--- config.mk ---
export PLATFORM = ihp-sg13g2
export DESIGN_NAME = instr_encoder_flat
export DESIGN_NICKNAME = d
export VERILOG_FILES = /design/src/rtl/instr_encoder_if.sv /design/src/rtl/instr_encoder.sv /design/src/flat_wrapper.sv
export SDC_FILE = /design/constraint.sdc
export NUM_CORES = 1
export LEC_CHECK = 0
export ABC_CLOCK_PERIOD_IN_PS = 1800
export BUFFER_PORTS_ARGS = -buffer_cell sg13g2_buf_2
export CORE_ASPECT_RATIO = 0.5
export CORE_MARGIN = 30
export CORE_UTILIZATION = 30
export CTS_CLUSTER_DIAMETER = 150
export DETAILED_ROUTE_END_ITERATION = 16
export GPL_ROUTABILITY_DRIVEN = 0
export SETUP_SLACK_MARGIN = 0.2
export SLEW_MARGIN = 25
export SYNTH_ARGS = -nofsm -noshare
export SYNTH_HDL_FRONTEND = slang
export SYNTH_SLANG_ARGS = --single-unit
--- constraint.sdc ---
create_clock -name clk -period 1.8 [get_ports clk]
set_input_delay 0 -clock clk [delete_from_list [all_inputs] [get_ports clk]]
set_output_delay 0 -clock clk [all_outputs]
set_load 0.005 [all_outputs]
--- src/rtl/instr_encoder_if.sv ---
// instr_encoder_if: request/response bundle of the RV32I instruction encoder.
//   Request side : in_valid, in_ready, op, rd, rs1, rs2, imm
//   Output side  : out_valid, out_ready, out_instr, out_addr
//   Status       : rej (one-cycle reject pulse), err (sticky), full (capacity used up)
// master = request producer / memory writer, slave = the encoder.
interface instr_encoder_if #(
    parameter int unsigned ADDR_WIDTH = 8
) ();
    logic                  in_valid;
    logic                  in_ready;
    logic [4:0]            op;
    logic [4:0]            rd;
    logic [4:0]            rs1;
    logic [4:0]            rs2;
    logic [31:0]           imm;
    logic                  out_valid;
    logic                  out_ready;
    logic [31:0]           out_instr;
    logic [ADDR_WIDTH-1:0] out_addr;
    logic                  rej;
    logic                  err;
    logic                  full;

    modport master (
        output in_valid, op, rd, rs1, rs2, imm, out_ready,
        input  in_ready, out_valid, out_instr, out_addr, rej, err, full
    );

    modport slave (
        input  in_valid, op, rd, rs1, rs2, imm, out_ready,
        output in_ready, out_valid, out_instr, out_addr, rej, err, full
    );
endinterface

--- src/rtl/instr_encoder.sv ---
// instr_encoder: range-checks symbolic RV32I requests and packs them into
// 32-bit machine words emitted with sequential word addresses.
//   clk  : clock, rising edge
//   rst  : synchronous active-high reset
//   bus  : instr_encoder_if.slave (request handshake, output word, rej/err/full)
// Single-entry output register with pass-through drain; in_ready is combinational.
module instr_encoder #(
    parameter int unsigned ADDR_WIDTH = 8
) (
    input  logic            clk,
    input  logic            rst,
    instr_encoder_if.slave  bus
);
    localparam int unsigned CNT_W = ADDR_WIDTH + 1;

    localparam logic [4:0] OP_ADD  = 5'd0;
    localparam logic [4:0] OP_SUB  = 5'd1;
    localparam logic [4:0] OP_OR   = 5'd2;
    localparam logic [4:0] OP_AND  = 5'd3;
    localparam logic [4:0] OP_SLL  = 5'd4;
    localparam logic [4:0] OP_SRL  = 5'd5;
    localparam logic [4:0] OP_SLT  = 5'd6;
    localparam logic [4:0] OP_ADDI = 5'd7;
    localparam logic [4:0] OP_ORI  = 5'd8;
    localparam logic [4:0] OP_ANDI = 5'd9;
    localparam logic [4:0] OP_SLLI = 5'd10;
    localparam logic [4:0] OP_SRLI = 5'd11;
    localparam logic [4:0] OP_SLTI = 5'd12;
    localparam logic [4:0] OP_LW   = 5'd13;
    localparam logic [4:0] OP_SW   = 5'd14;
    localparam logic [4:0] OP_BEQ  = 5'd15;
    localparam logic [4:0] OP_BNE  = 5'd16;
    localparam logic [4:0] OP_BLT  = 5'd17;
    localparam logic [4:0] OP_BGE  = 5'd18;
    localparam logic [4:0] OP_JAL  = 5'd19;
    localparam logic [4:0] OP_JALR = 5'd20;
    localparam logic [4:0] OP_LUI  = 5'd21;

    localparam logic [6:0] OPC_R    = 7'b0110011;
    localparam logic [6:0] OPC_I    = 7'b0010011;
    localparam logic [6:0] OPC_LW   = 7'b0000011;
    localparam logic [6:0] OPC_SW   = 7'b0100011;
    localparam logic [6:0] OPC_B    = 7'b1100011;
    localparam logic [6:0] OPC_JAL  = 7'b1101111;
    localparam logic [6:0] OPC_JALR = 7'b1100111;
    localparam logic [6:0] OPC_LUI  = 7'b0110111;

    logic [31:0]           imm;
    logic [4:0]            rd, rs1, rs2;
    logic                  i_ok, sh_ok, b_ok, j_ok, u_ok;
    logic [31:0]           word;
    logic                  legal;

    logic                  in_ready_c;
    logic                  accept;

    logic                  out_valid_q, out_valid_d;
    logic [31:0]           out_instr_q, out_instr_d;
    logic [ADDR_WIDTH-1:0] out_addr_q,  out_addr_d;
    logic [CNT_W-1:0]      cnt_q,       cnt_d;
    logic                  rej_q,       rej_d;
    logic                  err_q,       err_d;

    // Immediate range checks: sign-uniform upper bits means the value fits.
    always_comb begin
        imm   = bus.imm;
        rd    = bus.rd;
        rs1   = bus.rs1;
        rs2   = bus.rs2;
        i_ok  = (imm[31:11] == '0) || (imm[31:11] == '1);
        sh_ok = (imm[31:5] == '0);
        b_ok  = ((imm[31:12] == '0) || (imm[31:12] == '1)) && !imm[0];
        j_ok  = ((imm[31:20] == '0) || (imm[31:20] == '1)) && !imm[0];
        u_ok  = (imm[11:0] == '0);
    end

    // Field packing per mnemonic; legal drops for bad immediates or unknown op.
    always_comb begin
        word  = '0;
        legal = 1'b1;
        case (bus.op)
            OP_ADD:  word = {7'b0000000, rs2, rs1, 3'b000, rd, OPC_R};
            OP_SUB:  word = {7'b0100000, rs2, rs1, 3'b000, rd, OPC_R};
            OP_OR:   word = {7'b0000000, rs2, rs1, 3'b110, rd, OPC_R};
            OP_AND:  word = {7'b0000000, rs2, rs1, 3'b111, rd, OPC_R};
            OP_SLL:  word = {7'b0000000, rs2, rs1, 3'b001, rd, OPC_R};
            OP_SRL:  word = {7'b0000000, rs2, rs1, 3'b101, rd, OPC_R};
            OP_SLT:  word = {7'b0000000, rs2, rs1, 3'b010, rd, OPC_R};
            OP_ADDI: begin word = {imm[11:0], rs1, 3'b000, rd, OPC_I}; legal = i_ok; end
            OP_ORI:  begin word = {imm[11:0], rs1, 3'b110, rd, OPC_I}; legal = i_ok; end
            OP_ANDI: begin word = {imm[11:0], rs1, 3'b111, rd, OPC_I}; legal = i_ok; end
            OP_SLTI: begin word = {imm[11:0], rs1, 3'b010, rd, OPC_I}; legal = i_ok; end
            OP_SLLI: begin word = {7'b0000000, imm[4:0], rs1, 3'b001, rd, OPC_I}; legal = sh_ok; end
            OP_SRLI: begin word = {7'b0000000, imm[4:0], rs1, 3'b101, rd, OPC_I}; legal = sh_ok; end
            OP_LW:   begin word = {imm[11:0], rs1, 3'b010, rd, OPC_LW}; legal = i_ok; end
            OP_SW:   begin word = {imm[11:5], rs2, rs1, 3'b010, imm[4:0], OPC_SW}; legal = i_ok; end
            OP_BEQ:  begin word = {imm[12], imm[10:5], rs2, rs1, 3'b000, imm[4:1], imm[11], OPC_B}; legal = b_ok; end
            OP_BNE:  begin word = {imm[12], imm[10:5], rs2, rs1, 3'b001, imm[4:1], imm[11], OPC_B}; legal = b_ok; end
            OP_BLT:  begin word = {imm[12], imm[10:5], rs2, rs1, 3'b100, imm[4:1], imm[11], OPC_B}; legal = b_ok; end
            OP_BGE:  begin word = {imm[12], imm[10:5], rs2, rs1, 3'b101, imm[4:1], imm[11], OPC_B}; legal = b_ok; end
            OP_JAL:  begin word = {imm[20], imm[10:1], imm[11], imm[19:12], rd, OPC_JAL}; legal = j_ok; end
            OP_JALR: begin word = {imm[11:0], rs1, 3'b000, rd, OPC_JALR}; legal = i_ok; end
            OP_LUI:  begin word = {imm[31:12], rd, OPC_LUI}; legal = u_ok; end
            default: legal = 1'b0;
        endcase
    end

    // Accept whenever the output slot is empty or draining on this edge.
    always_comb begin
        in_ready_c = !rst && !cnt_q[ADDR_WIDTH] && (!out_valid_q || bus.out_ready);
        accept     = bus.in_valid && in_ready_c;
    end

    // Next-state: rejects only touch rej/err; legal words load the output slot.
    always_comb begin
        out_valid_d = out_valid_q;
        out_instr_d = out_instr_q;
        out_addr_d  = out_addr_q;
        cnt_d       = cnt_q;
        rej_d       = 1'b0;
        err_d       = err_q;
        if (accept && !legal) begin
            rej_d = 1'b1;
            err_d = 1'b1;
        end
        if (accept && legal) begin
            out_valid_d = 1'b1;
            out_instr_d = word;
            out_addr_d  = cnt_q[ADDR_WIDTH-1:0];
            cnt_d       = cnt_q + CNT_W'(1);
        end else if (bus.out_ready) begin
            out_valid_d = 1'b0;
        end
    end

    // State registers.
    always_ff @(posedge clk) begin
        if (rst) begin
            out_valid_q <= 1'b0;
            out_instr_q <= '0;
            out_addr_q  <= '0;
            cnt_q       <= '0;
            rej_q       <= 1'b0;
            err_q       <= 1'b0;
        end else begin
            out_valid_q <= out_valid_d;
            out_instr_q <= out_instr_d;
            out_addr_q  <= out_addr_d;
            cnt_q       <= cnt_d;
            rej_q       <= rej_d;
            err_q       <= err_d;
        end
    end

    assign bus.in_ready  = in_ready_c;
    assign bus.out_valid = out_valid_q;
    assign bus.out_instr = out_instr_q;
    assign bus.out_addr  = out_addr_q;
    assign bus.rej       = rej_q;
    assign bus.err       = err_q;
    assign bus.full      = cnt_q[ADDR_WIDTH];
endmodule

--- src/flat_wrapper.sv ---
// flat-port wrapper written by rule: the top's interface ports become plain ports
module instr_encoder_flat 
#(
    parameter int unsigned ADDR_WIDTH = 8
)
  (clk, rst, bus_in_valid, bus_op, bus_rd, bus_rs1, bus_rs2, bus_imm, bus_out_ready, bus_in_ready, bus_out_valid, bus_out_instr, bus_out_addr, bus_rej, bus_err, bus_full);
  instr_encoder_if #(.ADDR_WIDTH(ADDR_WIDTH)) bus_i ();
  input  logic clk;
  input  logic rst;
  input wire logic [$bits(bus_i.in_valid)-1:0] bus_in_valid;
  input wire logic [$bits(bus_i.op)-1:0] bus_op;
  input wire logic [$bits(bus_i.rd)-1:0] bus_rd;
  input wire logic [$bits(bus_i.rs1)-1:0] bus_rs1;
  input wire logic [$bits(bus_i.rs2)-1:0] bus_rs2;
  input wire logic [$bits(bus_i.imm)-1:0] bus_imm;
  input wire logic [$bits(bus_i.out_ready)-1:0] bus_out_ready;
  output wire logic [$bits(bus_i.in_ready)-1:0] bus_in_ready;
  output wire logic [$bits(bus_i.out_valid)-1:0] bus_out_valid;
  output wire logic [$bits(bus_i.out_instr)-1:0] bus_out_instr;
  output wire logic [$bits(bus_i.out_addr)-1:0] bus_out_addr;
  output wire logic [$bits(bus_i.rej)-1:0] bus_rej;
  output wire logic [$bits(bus_i.err)-1:0] bus_err;
  output wire logic [$bits(bus_i.full)-1:0] bus_full;
  assign bus_i.in_valid = bus_in_valid;
  assign bus_i.op = bus_op;
  assign bus_i.rd = bus_rd;
  assign bus_i.rs1 = bus_rs1;
  assign bus_i.rs2 = bus_rs2;
  assign bus_i.imm = bus_imm;
  assign bus_i.out_ready = bus_out_ready;
  assign bus_in_ready = bus_i.in_ready;
  assign bus_out_valid = bus_i.out_valid;
  assign bus_out_instr = bus_i.out_instr;
  assign bus_out_addr = bus_i.out_addr;
  assign bus_rej = bus_i.rej;
  assign bus_err = bus_i.err;
  assign bus_full = bus_i.full;
  instr_encoder #(.ADDR_WIDTH(ADDR_WIDTH)) u_core (.clk(clk), .rst(rst), .bus(bus_i));
endmodule
==> summary.md, run 1 <==
| Metric | Value |
|---|---|
| Xor-xnor portion of the synthesized cell area | `0` |
| Io pins | `101` |
| Fraction of the mapped netlist area in simple logic gates | `0.2730` |
| Post-synthesis cell type with the largest combined area | `dfrbpq_1` |
| Least-Margin Pin Slew | `approximately 440 ps` |
| Wire length of the first global-routing pass | `23,010 um` |
| Placed instance area | `7140 um2` |
| Root buffer selected by CTS | `buf_8` |
| Width of the die | `~260 um` |
| Hold WC Path Type | `in -> reg` |
| Total area of multi-input combinational cells | `just under 3000 um2` |
| DPL Wire Length | `roughly 13,000 um` |
| Number of max-capacitance violations reported | `0` |
| Height of the die | `~160 um` |
| Dominant combinational cell family by area after synthesis | `simple AND/OR/NAND/NOR gates` |
| Share of the synthesized area in the top cell type | `0.4262` |
| Cell at the slowest stage of the critical path | `buf_1` |
| Max-fanout violation count | `0` |
| Nature of the critical path startpoint | `primary input` |
| GR Util All Layers | `0.04975` |
| Minimum setup slack after placement | `between 150 and 200 ps` |
| Vias in the first global route | `3,318` |
| Critical path's largest stage delay | `200 ps` |
| R2r endpoint | `u_core.bus.out_instr[4]` |
| Worst R2R Setup Slack | `roughly 450 ps` |
| Drt first pass iters | `4` |
| Clock latency at the later pin of the worst-skew pair | `between 150 and 200 ps` |
| Warnings from Yosys | `1` |
| Max Clock Freq | `a little over 700 MHz` |
| Critical path start-end classification | `in -> reg` |
| Number of max-slew violations in the final report | `0` |
| Internal Power | `2.043 mW` |
| Number of endpoints failing setup at the final stage | `0` |
| Violation count after the first detailed-routing iteration | `roughly 250` |
| Sw frac | `0.1815` |
| Metal3 capacity usage during global routing | `0.06779` |
| Start of the worst register-to-register path | `u_core.bus.out_valid` |
| Placement row count | `26` |
| Unrepaired setup endpoints after global routing | `no` |
| Post-Synthesis Mean Instance Area | `~15 um2` |
| Predominant post-synthesis flop cell | `dfrbpq_1` |
| Min setup slack post-route | `roughly 380 ps` |
| Worst-case reg-to-reg path depth | `7` |
| Count of filler cells inserted in the layout | `about 1.3k` |
| Well Taps | `0` |
| TritonCTS clock tree | `built` |
| Clock Pin Slew Worst Setup and Hold Paths | `30 ps` |
| TNS Setup | `0 ps` |
| CP Capture Type | `register` |
| Cell class contributing the biggest share of worst-path delay | `simple AND/OR/NAND/NOR gates` |
| Cell types with the largest area share after synthesis | `dfrbpq_1 (43%), mux2_1 (11%), nor2b_1 (6.0%), o21ai_1 (5.3%), nand2_1 (4.5%)` |
| Crit. path cell count | `11` |
| Part of the total power dissipated in sequential elements | `0.627` |
| Post-synthesis instance area | `a little under 6000 um2` |
| Grt peak-use layer | `Metal2` |
| Final global-route overflow total | `0` |
| Proportion of power drawn by the clock network | `0.268` |
| Reg area | `2498 um2` |
| Worst clock skew on the final layout | `slightly above 5 ps` |
| Die area | `40,930 um2` |
| GR Util Metal2 | `0.1374` |
| Antenna violations before repair | `0` |
| Instance count of the mapped netlist | `slightly below 400` |
| Pin count of the biggest net entering global routing | `9` |
| Crit. Startpoint | `bus_op[1]` |
| Total via count in the routed design | `between 3k and 4k` |
| Final Critical Period | `about 1400 ps` |
| Number of clock sinks | `51` |
| Share of synthesized area spent on multiplexers | `0.1052` |
| Worst-case headroom to the max-slew limit | `0.8256` |
| Number of remaining DRC errors | `0` |
| Number of levels in the clock H-tree | `3` |
| Utilization after layout | `0.3818` |
| Leakage component of the power | `approximately 780 nW` |
| Effective utilization at floorplan | `0.3024` |
| Final cycle utilization of the critical path | `0.7894` |
| Top cells by count, synth | `dfrbpq_1 (51), nor2b_1 (39), nand2_1 (36)` |
| Most repeated cell in the gate-level netlist after synthesis | `dfrbpq_1` |
| Global-route track usage on Metal4 | `0.0007267` |
| Maximum fanout count along the critical path | `8` |
| Number of nets in the layout | `about 620` |
| Worst path buffer plus inverter count | `4` |
| Library cells used by synthesis | `29` |
| Combinational cell fraction of total power | `0.105` |
| Critical path cell sequence | `buf_2 -> buf_1 -> buf_2 -> nand2b_1 -> nor3_1 -> nand3_1 -> a21oi_1 -> or4_1 -> nand2_2 -> buf_1 -> mux2_1` |
| Ratio of cells with drive above 1 in the final layout | `0.2042` |
| Peak supply drop | `between 2000 and 2500 uV` |
| Worst path arrival time | `around 1500 ps` |
| Maximum buffer depth of the clock tree | `2` |
| Result of the run | `finished clean` |
| Final ANT Viol Nets | `0` |
| Antenna diodes | `0` |
| Critical path endpoint | `u_core.bus.out_instr[26]` |
| Per-cell via count in the routed design | `5.699` |
| Final instance area | `7403 um2` |
| Layout Area Growth over Synthesis | `26.28%` |
| Sequential share of the synthesized area | `0.4262` |
| Register bit count reported by yosys | `slightly above 50` |
| PortBufs | `100` |
| Area fraction in compound gates after synthesis | `0.1302` |
| Hold Vio Cnt, Final | `0` |
| Net switching power | `about 0.45 mW` |
| Required time reported for the critical path endpoint | `about 1900 ps` |
| Detailed-route wire length per cell | `~27 um` |
| WL final | `around 16,000 um` |
| Number of buffers inserted during clock tree synthesis | `9` |
| Power per standard cell area | `337.3 nW/um2` |
| Area of the core | `a little under 20,000 um2` |
==> metal layers <==
layer	up-vias	wire length [um]
Metal1	1703	-
Metal2	1440	9378
Metal3	92	5612
Metal4	2	610
Metal5	-	4
==> worst min path at each step <==
stage / from / end / slack (ps) / cells after the start
6_report: bus_out_ready / u_core.bus.out_valid / 30 / 4
5_1_grt: bus_out_ready / u_core.bus.out_valid / 20 / 4
4_1_cts: bus_out_ready / u_core.bus.out_valid / 9 / 4
3_5_place_dp: rst / bus_in_ready / 190 / 3
3_3_place_gp: rst / bus_in_ready / 190 / 3
2_1_floorplan: bus_out_ready / bus_in_ready / 120 / 2
==> cells in the final DEF (no fill, tap or decap), types with 10 or more instances in the layout <==
cell type,count
mux2_1,34
buf_1,37
a22oi_1,15
o21ai_1,34
tiehi,51
a21oi_1,23
nand2_1,36
dfrbpq_1,51
nor4_1,10
inv_1,27
nor3_1,15
nand3_1,20
buf_2,102
nor2b_1,39
nor2_1,29
==> cells by family (layout without fill, tap and decap cells) <==
family                 count (synthesis)  in the layout
and+or+nand+nor                      179            179
DFF                                   51             51
buffers and inverters                 46            175
muxes                                 34             34
other                                  1             51
AOI/OAI and AO/OA                     78             78
==> state kept, by name, indices dropped and copies added, names as in the netlist <==
register,cells
u_core.bus.out_instr,31
u_core.cnt_q,9
u_core.bus.rej,1
u_core.bus.err,1
u_core.bus.out_addr,8
u_core.bus.out_valid,1
==> tightest hold or removal path: stages <==
cell and delay [ps]:
buf_2 50, nor2b_1 40, a21oi_1 50, nor2_1 30
==> area by class of cell <==
cell class                 instances  share of cell area
multi-input combinational        291              0.4027
sequential                        51              0.3375
timing repair buffer             139              0.1613
tie                               51             0.05000
clock buffer                       9             0.02868
inverter                          22             0.01618
clock inverter                     5            0.003676
==> stage by stage <==
stage / power, mW / instances / hold WS (ps)
floorplan: 1.730 / 439 / 122.1
global placement: 1.837 / 551 / 192.3
detailed placement: 1.840 / 551 / 193.7
CTS: 2.514 / 565 / 8.920
global route: 2.585 / 568 / 21.11
finish: 2.497 / 568 / 26.96
==> power groups by stage <==
| stage | logic [mW] | clock network [mW] | registers (mW) |
|---|---|---|---|
| finish | 0.263 | 0.669 | 1.57 |
| global route | 0.290 | 0.729 | 1.57 |
| CTS | 0.260 | 0.688 | 1.57 |
| detailed placement | 0.259 | 0 | 1.58 |
| global placement | 0.256 | 0 | 1.58 |
| floorplan | 0.150 | 0 | 1.58 |
==> what timing repair did <==
| item | CTS | global route |
|---|---|---|
| setup buffers | 0 | 3 |
| hold buffers | 0 | 0 |
| endpoints found under the setup margin | 0 | 10 |
| gates resized for setup | 0 | 1 |
No activity file was read; power rests on OpenSTA's default activity.
==> inputs of run 2 (changes only) <==
Settings changed: ABC_CLOCK_PERIOD_IN_PS 1800 to 1450.
Clock period 1.8 ns to 1.45 ns, I/O delays scaled along.
==> run 2 against run 1 <==
  * Worst hold slack gained 13 ps
  * Total power grew 26%
  * Utilization grew 3.1 points
  * Largest power group unchanged
==> summary.md, run 2 (same netlist as run 1, synthesis figures left out) <==
| Metric | Value |
|---|---|
| Well Taps | `0 (unchanged)` |
| Required time reported for the critical path endpoint | `1510 ps (-350 ps)` |
| Pin count of the biggest net entering global routing | `9 (unchanged)` |
| Wire length of the first global-routing pass | `23,630 um (+2.7%)` |
| Number of remaining DRC errors | `0 (unchanged)` |
| Io pins | `101 (unchanged)` |
| Power per standard cell area | `393.1 nW/um2 (+17%)` |
| Hold WC Path Type | `in -> reg` |
| Total via count in the routed design | `3,370 (+4.1%)` |
| Number of levels in the clock H-tree | `3 (unchanged)` |
| Antenna violations before repair | `0 (unchanged)` |
| PortBufs | `100 (unchanged)` |
| Violation count after the first detailed-routing iteration | `204 (-18%)` |
| Number of clock sinks | `51 (unchanged)` |
| Hold Vio Cnt, Final | `0 (unchanged)` |
| WL final | `16,000 um (+2.5%)` |
| Max-fanout violation count | `0 (unchanged)` |
| Min setup slack post-route | `214.3 ps (-164.7 ps)` |
| Area of the core | `19,390 um2 (unchanged)` |
| Placed instance area | `7501 um2 (+5.1%)` |
| Maximum buffer depth of the clock tree | `2 (unchanged)` |
| Worst path arrival time | `1300 ps (-180 ps)` |
| Count of filler cells inserted in the layout | `1,257 (-0.48%)` |
| Highest metal layer with signal wires | `Metal4` |
| Final ANT Viol Nets | `0 (unchanged)` |
| Placed Cells incl. Taps | `590 (+7.1%)` |
| Final Instance Count excl. Fillers | `615 (+8.3%)` |
| Worst clock skew on the final layout | `2.989 ps (-2.095 ps)` |
| Max Clock Freq | `about 810 MHz` |
| Die area | `40,930 um2 (unchanged)` |
| Root buffer selected by CTS | `buf_8` |
| CP Capture Type | `register` |
| Clock latency at the later pin of the worst-skew pair | `180 ps (about the same)` |
| Least-Margin Pin Slew | `246.2 ps (-191.0 ps)` |
| Vias in the first global route | `3,472 (+4.6%)` |
| Worst-case headroom to the max-slew limit | `0.9018 (+0.07618)` |
| Per-cell via count in the routed design | `5.480 (-3.8%)` |
| GR Util All Layers | `0.05091 (+0.001162)` |
| Placement row count | `26 (unchanged)` |
| Minimum setup slack after placement | `-146.3 ps (-309.2 ps)` |
| Number of endpoints failing setup at the final stage | `0 (unchanged)` |
| Final instance area | `8007 um2 (+8.2%)` |
| Most common cell after layout, fill and taps aside | `buf_2` |
| Drt first pass iters | `4 (unchanged)` |
| Number of max-capacitance violations reported | `0 (unchanged)` |
| Critical path start-end classification | `in -> reg` |
| Height of the die | `158.8 um (unchanged)` |
| Effective utilization at floorplan | `0.3024 (unchanged)` |
| Detailed-route wire length per cell | `26.01 um (-5.3%)` |
| Number of nets in the layout | `668 (+7.6%)` |
| Maximum fanout count along the critical path | `4 (-4)` |
| Utilization after layout | `0.4130 (+0.03116)` |
| DPL Wire Length | `13,380 um (+1.7%)` |
| Unrepaired setup endpoints after global routing | `yes` |
| Layout Area Growth over Synthesis | `36.58%` |
| Ratio of cells with drive above 1 in the final layout | `0.2407 (+0.03643)` |
| Final cycle utilization of the critical path | `0.8522` |
| Leakage component of the power | `742.7 nW (-4.5%)` |
| Peak supply drop | `6605 uV (+170%)` |
| Final global-route overflow total | `0 (unchanged)` |
| Result of the run | `finished clean` |
| Clock Pin Slew Worst Setup and Hold Paths | `30 ps (about the same)` |
| Nature of the critical path startpoint | `primary input` |
| Overall power of the completed layout | `3.147 mW (+26%)` |
| Post-Route Hold Slack | `39.96 ps (+13.00 ps)` |
| Commonest non-fill, non-tap cells in the layout | `buf_2 (108), buf_1 (66), dfrbpq_1 (51), tiehi (51), nor2b_1 (37)` |
| Max FFs per register | `31 (unchanged)` |
| Total length of routed Metal3 wires | `5797 um (+3.3%)` |
| TritonCTS clock tree | `built` |
| Routed wire length on Metal4 | `636 um (+4.3%)` |
| TNS Setup | `0 ps (unchanged)` |
| Metal2 WL | `9561 um (+2.0%)` |
| Width of the die | `257.7 um (unchanged)` |
| Number of max-slew violations in the final report | `0 (unchanged)` |
| Number of buffers inserted during clock tree synthesis | `9 (unchanged)` |
| Final Critical Period | `1236 ps` |
| Antenna diodes | `0 (unchanged)` |
run 2: cell count changes in the layout (fill, tap and decap cells not counted), sizes merged:
| cell | previous run | this run |
|---|---|---|
| dlygate4sd3 | 0 | 1 |
| buf | 148 | 194 |
run 2: what timing repair did:
item / CTS / global route
pin swaps: 1 / 4
hold buffers: 1 / 0
setup buffers: 4 / 6
endpoints found under the setup margin: 33 / 50
endpoints found under the hold margin: 1 / 0
resized for setup: 7 / 20
gates cloned: 0 / 0
run 2: final cells by class:
class / instances / area (um2) / share of cell area
flip-flops and latches: 51 / 2498 / 0.3120
tie cells: 51 / 370.1 / 0.04623
clock buffers: 9 / 212.3 / 0.02651
repair buffers: 186 / 1711 / 0.2137
multi-input cells: 291 / 3068 / 0.3832
clock inverters: 5 / 27.22 / 0.003399
inverters: 22 / 119.8 / 0.01496
run 2: routing by layer:
layer | global-route usage | up-vias
Metal1 | - | 1795
Metal2 | 0.1394 | 1501
Metal3 | 0.07097 | 74
Metal4 | 0 | 0
Metal5 | 0 | -
run 2: report_power, final:
part | internal, mW | switching, mW
Clock | 0.467 | 0.363
Sequential | 1.94 | 0.00773
Combinational | 0.169 | 0.205
Total | 2.57 | 0.575
run 2: final timing paths:
check                              to  slack, ps  depth (start not counted)            startpoint
min reg2reg            u_core.bus.err        290                          2        u_core.bus.err
max          u_core.bus.out_instr[19]        210                         12             bus_op[3]
min              u_core.bus.out_valid         40                          4         bus_out_ready
max reg2reg           u_core.cnt_q[6]        290                          7  u_core.bus.out_valid
run 2: critical path: stages:
cell and delay [ps]:
buf_2 70, inv_1 50, mux2_1 160, a221oi_1 160, buf_2 130, a21oi_2 30, buf_1 70, or4_1 230
nand2_2 60, buf_8 90, buf_2 90, mux2_1 160
==> inputs of run 3 (changes only) <==
Settings changed: ABC_CLOCK_PERIOD_IN_PS 1450 to 1500.
Clock period 1.45 ns to 1.5 ns, I/O delays scaled along.
==> run 3 against run 2 <==
  * Via count is 3.4% lower
  * Clock-buffer cell count stayed put
  * Worst hold slack worse by 2.1 ps
  * Flip-flop and latch count stayed put
  * Non-clock buffer count is 20 lower
  * Worst setup slack better by 33 ps
  * Largest cell class unchanged
  * Highest routed layer unchanged
==> summary.md, run 3 (same netlist as run 1, synthesis figures left out) <==
| Metric | Value |
|---|---|
| Result of the run | `finished clean` |
| Count of filler cells inserted in the layout | `1,256 (-0.080%)` |
| Hold WC Path Type | `in -> reg` |
| Number of clock sinks | `51 (unchanged)` |
| Hold buffers post-CTS | `0 (-1)` |
| Grt peak-use layer | `Metal2` |
| Max FFs per register | `31 (unchanged)` |
| Number of nets in the layout | `648 (-3.0%)` |
| Critical path's largest stage delay | `220 ps (about the same)` |
| Power per standard cell area | `389.8 nW/um2 (-0.84%)` |
| Worst clock skew on the final layout | `3.138 ps (+0.1484 ps)` |
| Ratio of cells with drive above 1 in the final layout | `0.2303 (-0.01040)` |
| GR Util All Layers | `0.04963 (-0.001278)` |
| Clock Pin Slew Worst Setup and Hold Paths | `30 ps (about the same)` |
| Vias in the first global route | `3,319 (-4.4%)` |
| Well Taps | `0 (unchanged)` |
| Final instance area | `7729 um2 (-3.5%)` |
| Global-route track usage on Metal4 | `0.002907 (+0.002907)` |
| Reg area | `2498 um2 (unchanged)` |
| Final cycle utilization of the critical path | `0.8349` |
| GR Util Metal2 | `0.1367 (-0.002699)` |
| Leakage component of the power | `759.9 nW (+2.3%)` |
| Effective utilization at floorplan | `0.3024 (unchanged)` |
| Total via count in the routed design | `3,254 (-3.4%)` |
| CP Capture Type | `register` |
| Unrepaired setup endpoints after global routing | `yes` |
| PortBufs | `100 (unchanged)` |
| Violation count after the first detailed-routing iteration | `170 (-17%)` |
| Metal3 capacity usage during global routing | `0.06620 (-0.004771)` |
| Detailed-route wire length per cell | `26.12 um (+0.43%)` |
| Final ANT Viol Nets | `0 (unchanged)` |
| Pin count of the biggest net entering global routing | `9 (unchanged)` |
| Width of the die | `257.7 um (unchanged)` |
| Placement row count | `26 (unchanged)` |
| TNS Setup | `0 ps (unchanged)` |
| TritonCTS clock tree | `built` |
| Antenna violations before repair | `0 (unchanged)` |
| Final global-route overflow total | `0 (unchanged)` |
| Max Clock Freq | `798.5 MHz` |
| Cell class contributing the biggest share of worst-path delay | `buffers and inverters` |
| Maximum fanout count along the critical path | `7 (+3)` |
| Number of max-capacitance violations reported | `0 (unchanged)` |
| Antenna diodes | `0 (unchanged)` |
| Number of remaining DRC errors | `0 (unchanged)` |
| Wire length of the first global-routing pass | `22,900 um (-3.1%)` |
| Commonest non-fill, non-tap cells in the layout | `buf_2 (107), buf_1 (54), dfrbpq_1 (51), tiehi (51), nor2b_1 (38)` |
| Number of levels in the clock H-tree | `3 (unchanged)` |
| Total area of multi-input combinational cells | `3048 um2 (-0.65%)` |
| Post-Route Hold Slack | `37.89 ps (-2.068 ps)` |
| Placed instance area | `7381 um2 (-1.6%)` |
| Number of endpoints failing setup at the final stage | `0 (unchanged)` |
| Worst path arrival time | `1310 ps (about the same)` |
| Critical path start-end classification | `in -> reg` |
| Utilization after layout | `0.3987 (-0.01432)` |
| Io pins | `101 (unchanged)` |
| Nature of the critical path startpoint | `primary input` |
| Cell at the slowest stage of the critical path | `a221oi_1` |
| Worst-case headroom to the max-slew limit | `0.8654 (-0.03639)` |
| Max-fanout violation count | `0 (unchanged)` |
| Layout Area Growth over Synthesis | `31.85%` |
| Worst path buffer plus inverter count | `5 (-1)` |
| Drt first pass iters | `4 (unchanged)` |
| Number of max-slew violations in the final report | `0 (unchanged)` |
| Most common cell after layout, fill and taps aside | `buf_2` |
| Per-cell via count in the routed design | `5.469 (-0.20%)` |
| Die area | `40,930 um2 (unchanged)` |
| Final Critical Period | `between 1000 and 1500 ps` |
| Number of buffers inserted during clock tree synthesis | `9 (unchanged)` |
| Peak supply drop | `4364 uV (-34%)` |
| Least-Margin Pin Slew | `337.5 ps (+91.24 ps)` |
| DPL Wire Length | `13,170 um (-1.5%)` |
| Maximum buffer depth of the clock tree | `2 (unchanged)` |
| Required time reported for the critical path endpoint | `1560 ps (+50 ps)` |
| Height of the die | `158.8 um (unchanged)` |
| Area of the core | `19,390 um2 (unchanged)` |
| Clock latency at the later pin of the worst-skew pair | `180 ps (about the same)` |
| Hold Vio Cnt, Final | `0 (unchanged)` |
| Overall power of the completed layout | `3.013 mW (-4.3%)` |
| WL final | `15,540 um (-2.8%)` |
| Root buffer selected by CTS | `buf_8` |
| Critical path cell sequence | `buf_2 -> inv_1 -> mux2_1 -> a221oi_1 -> a21oi_1 -> buf_1 -> or4_1 -> nand2_2 -> buf_4 -> buf_2 -> mux2_1` |
run 3: final cells by class:
type	instances	share of cell area
tie	51	0.04789
multi-input combinational	291	0.3944
clock buffer	9	0.02746
clock inverter	5	0.003521
timing repair buffer	166	0.1880
sequential	51	0.3232
inverter	22	0.01549
run 3: repair_timing:
| action | in CTS | in global routing |
|---|---|---|
| setup buffers | 2 | 0 |
| resized for setup | 0 | 15 |
| endpoints found under the setup margin | 11 | 38 |
| pin swaps | 2 | 2 |
run 3: power breakdown:
part	internal [mW]	switching, mW
logic	0.145	0.190
clock network	0.452	0.347
registers	1.87	0.00757
run 3: metrics by stage:
step	setup slack (ps)	cells
6_report	247.6	595
5_1_grt	175.3	595
4_1_cts	207.8	595
3_5_place_dp	-31.31	579
3_3_place_gp	10.64	579
2_1_floorplan	269.8	439
run 3: worst paths after layout:
kind,from,to,slack (ps),depth (start not counted)
max,bus_op[3],u_core.bus.out_instr[15],250,11
min,bus_out_ready,u_core.bus.out_valid,40,4
max reg2reg,u_core.bus.out_valid,u_core.bus.out_instr[5],330,6
min reg2reg,u_core.bus.err,u_core.bus.err,300,2
run 3: metal layers:
metal,up-vias,routed length [um]
Metal2,1419,9319
Metal1,1757,-
Metal3,78,5495
Metal5,-,0
Metal4,0,727
run 3: worst reg2reg max path: stages, from the launching register on:
cell and delay, ps:
dfrbpq_1 170, nor2b_1 90, nor3_2 120, nand2_2 140
buf_1 180, nor4_1 220, a221oi_1 100
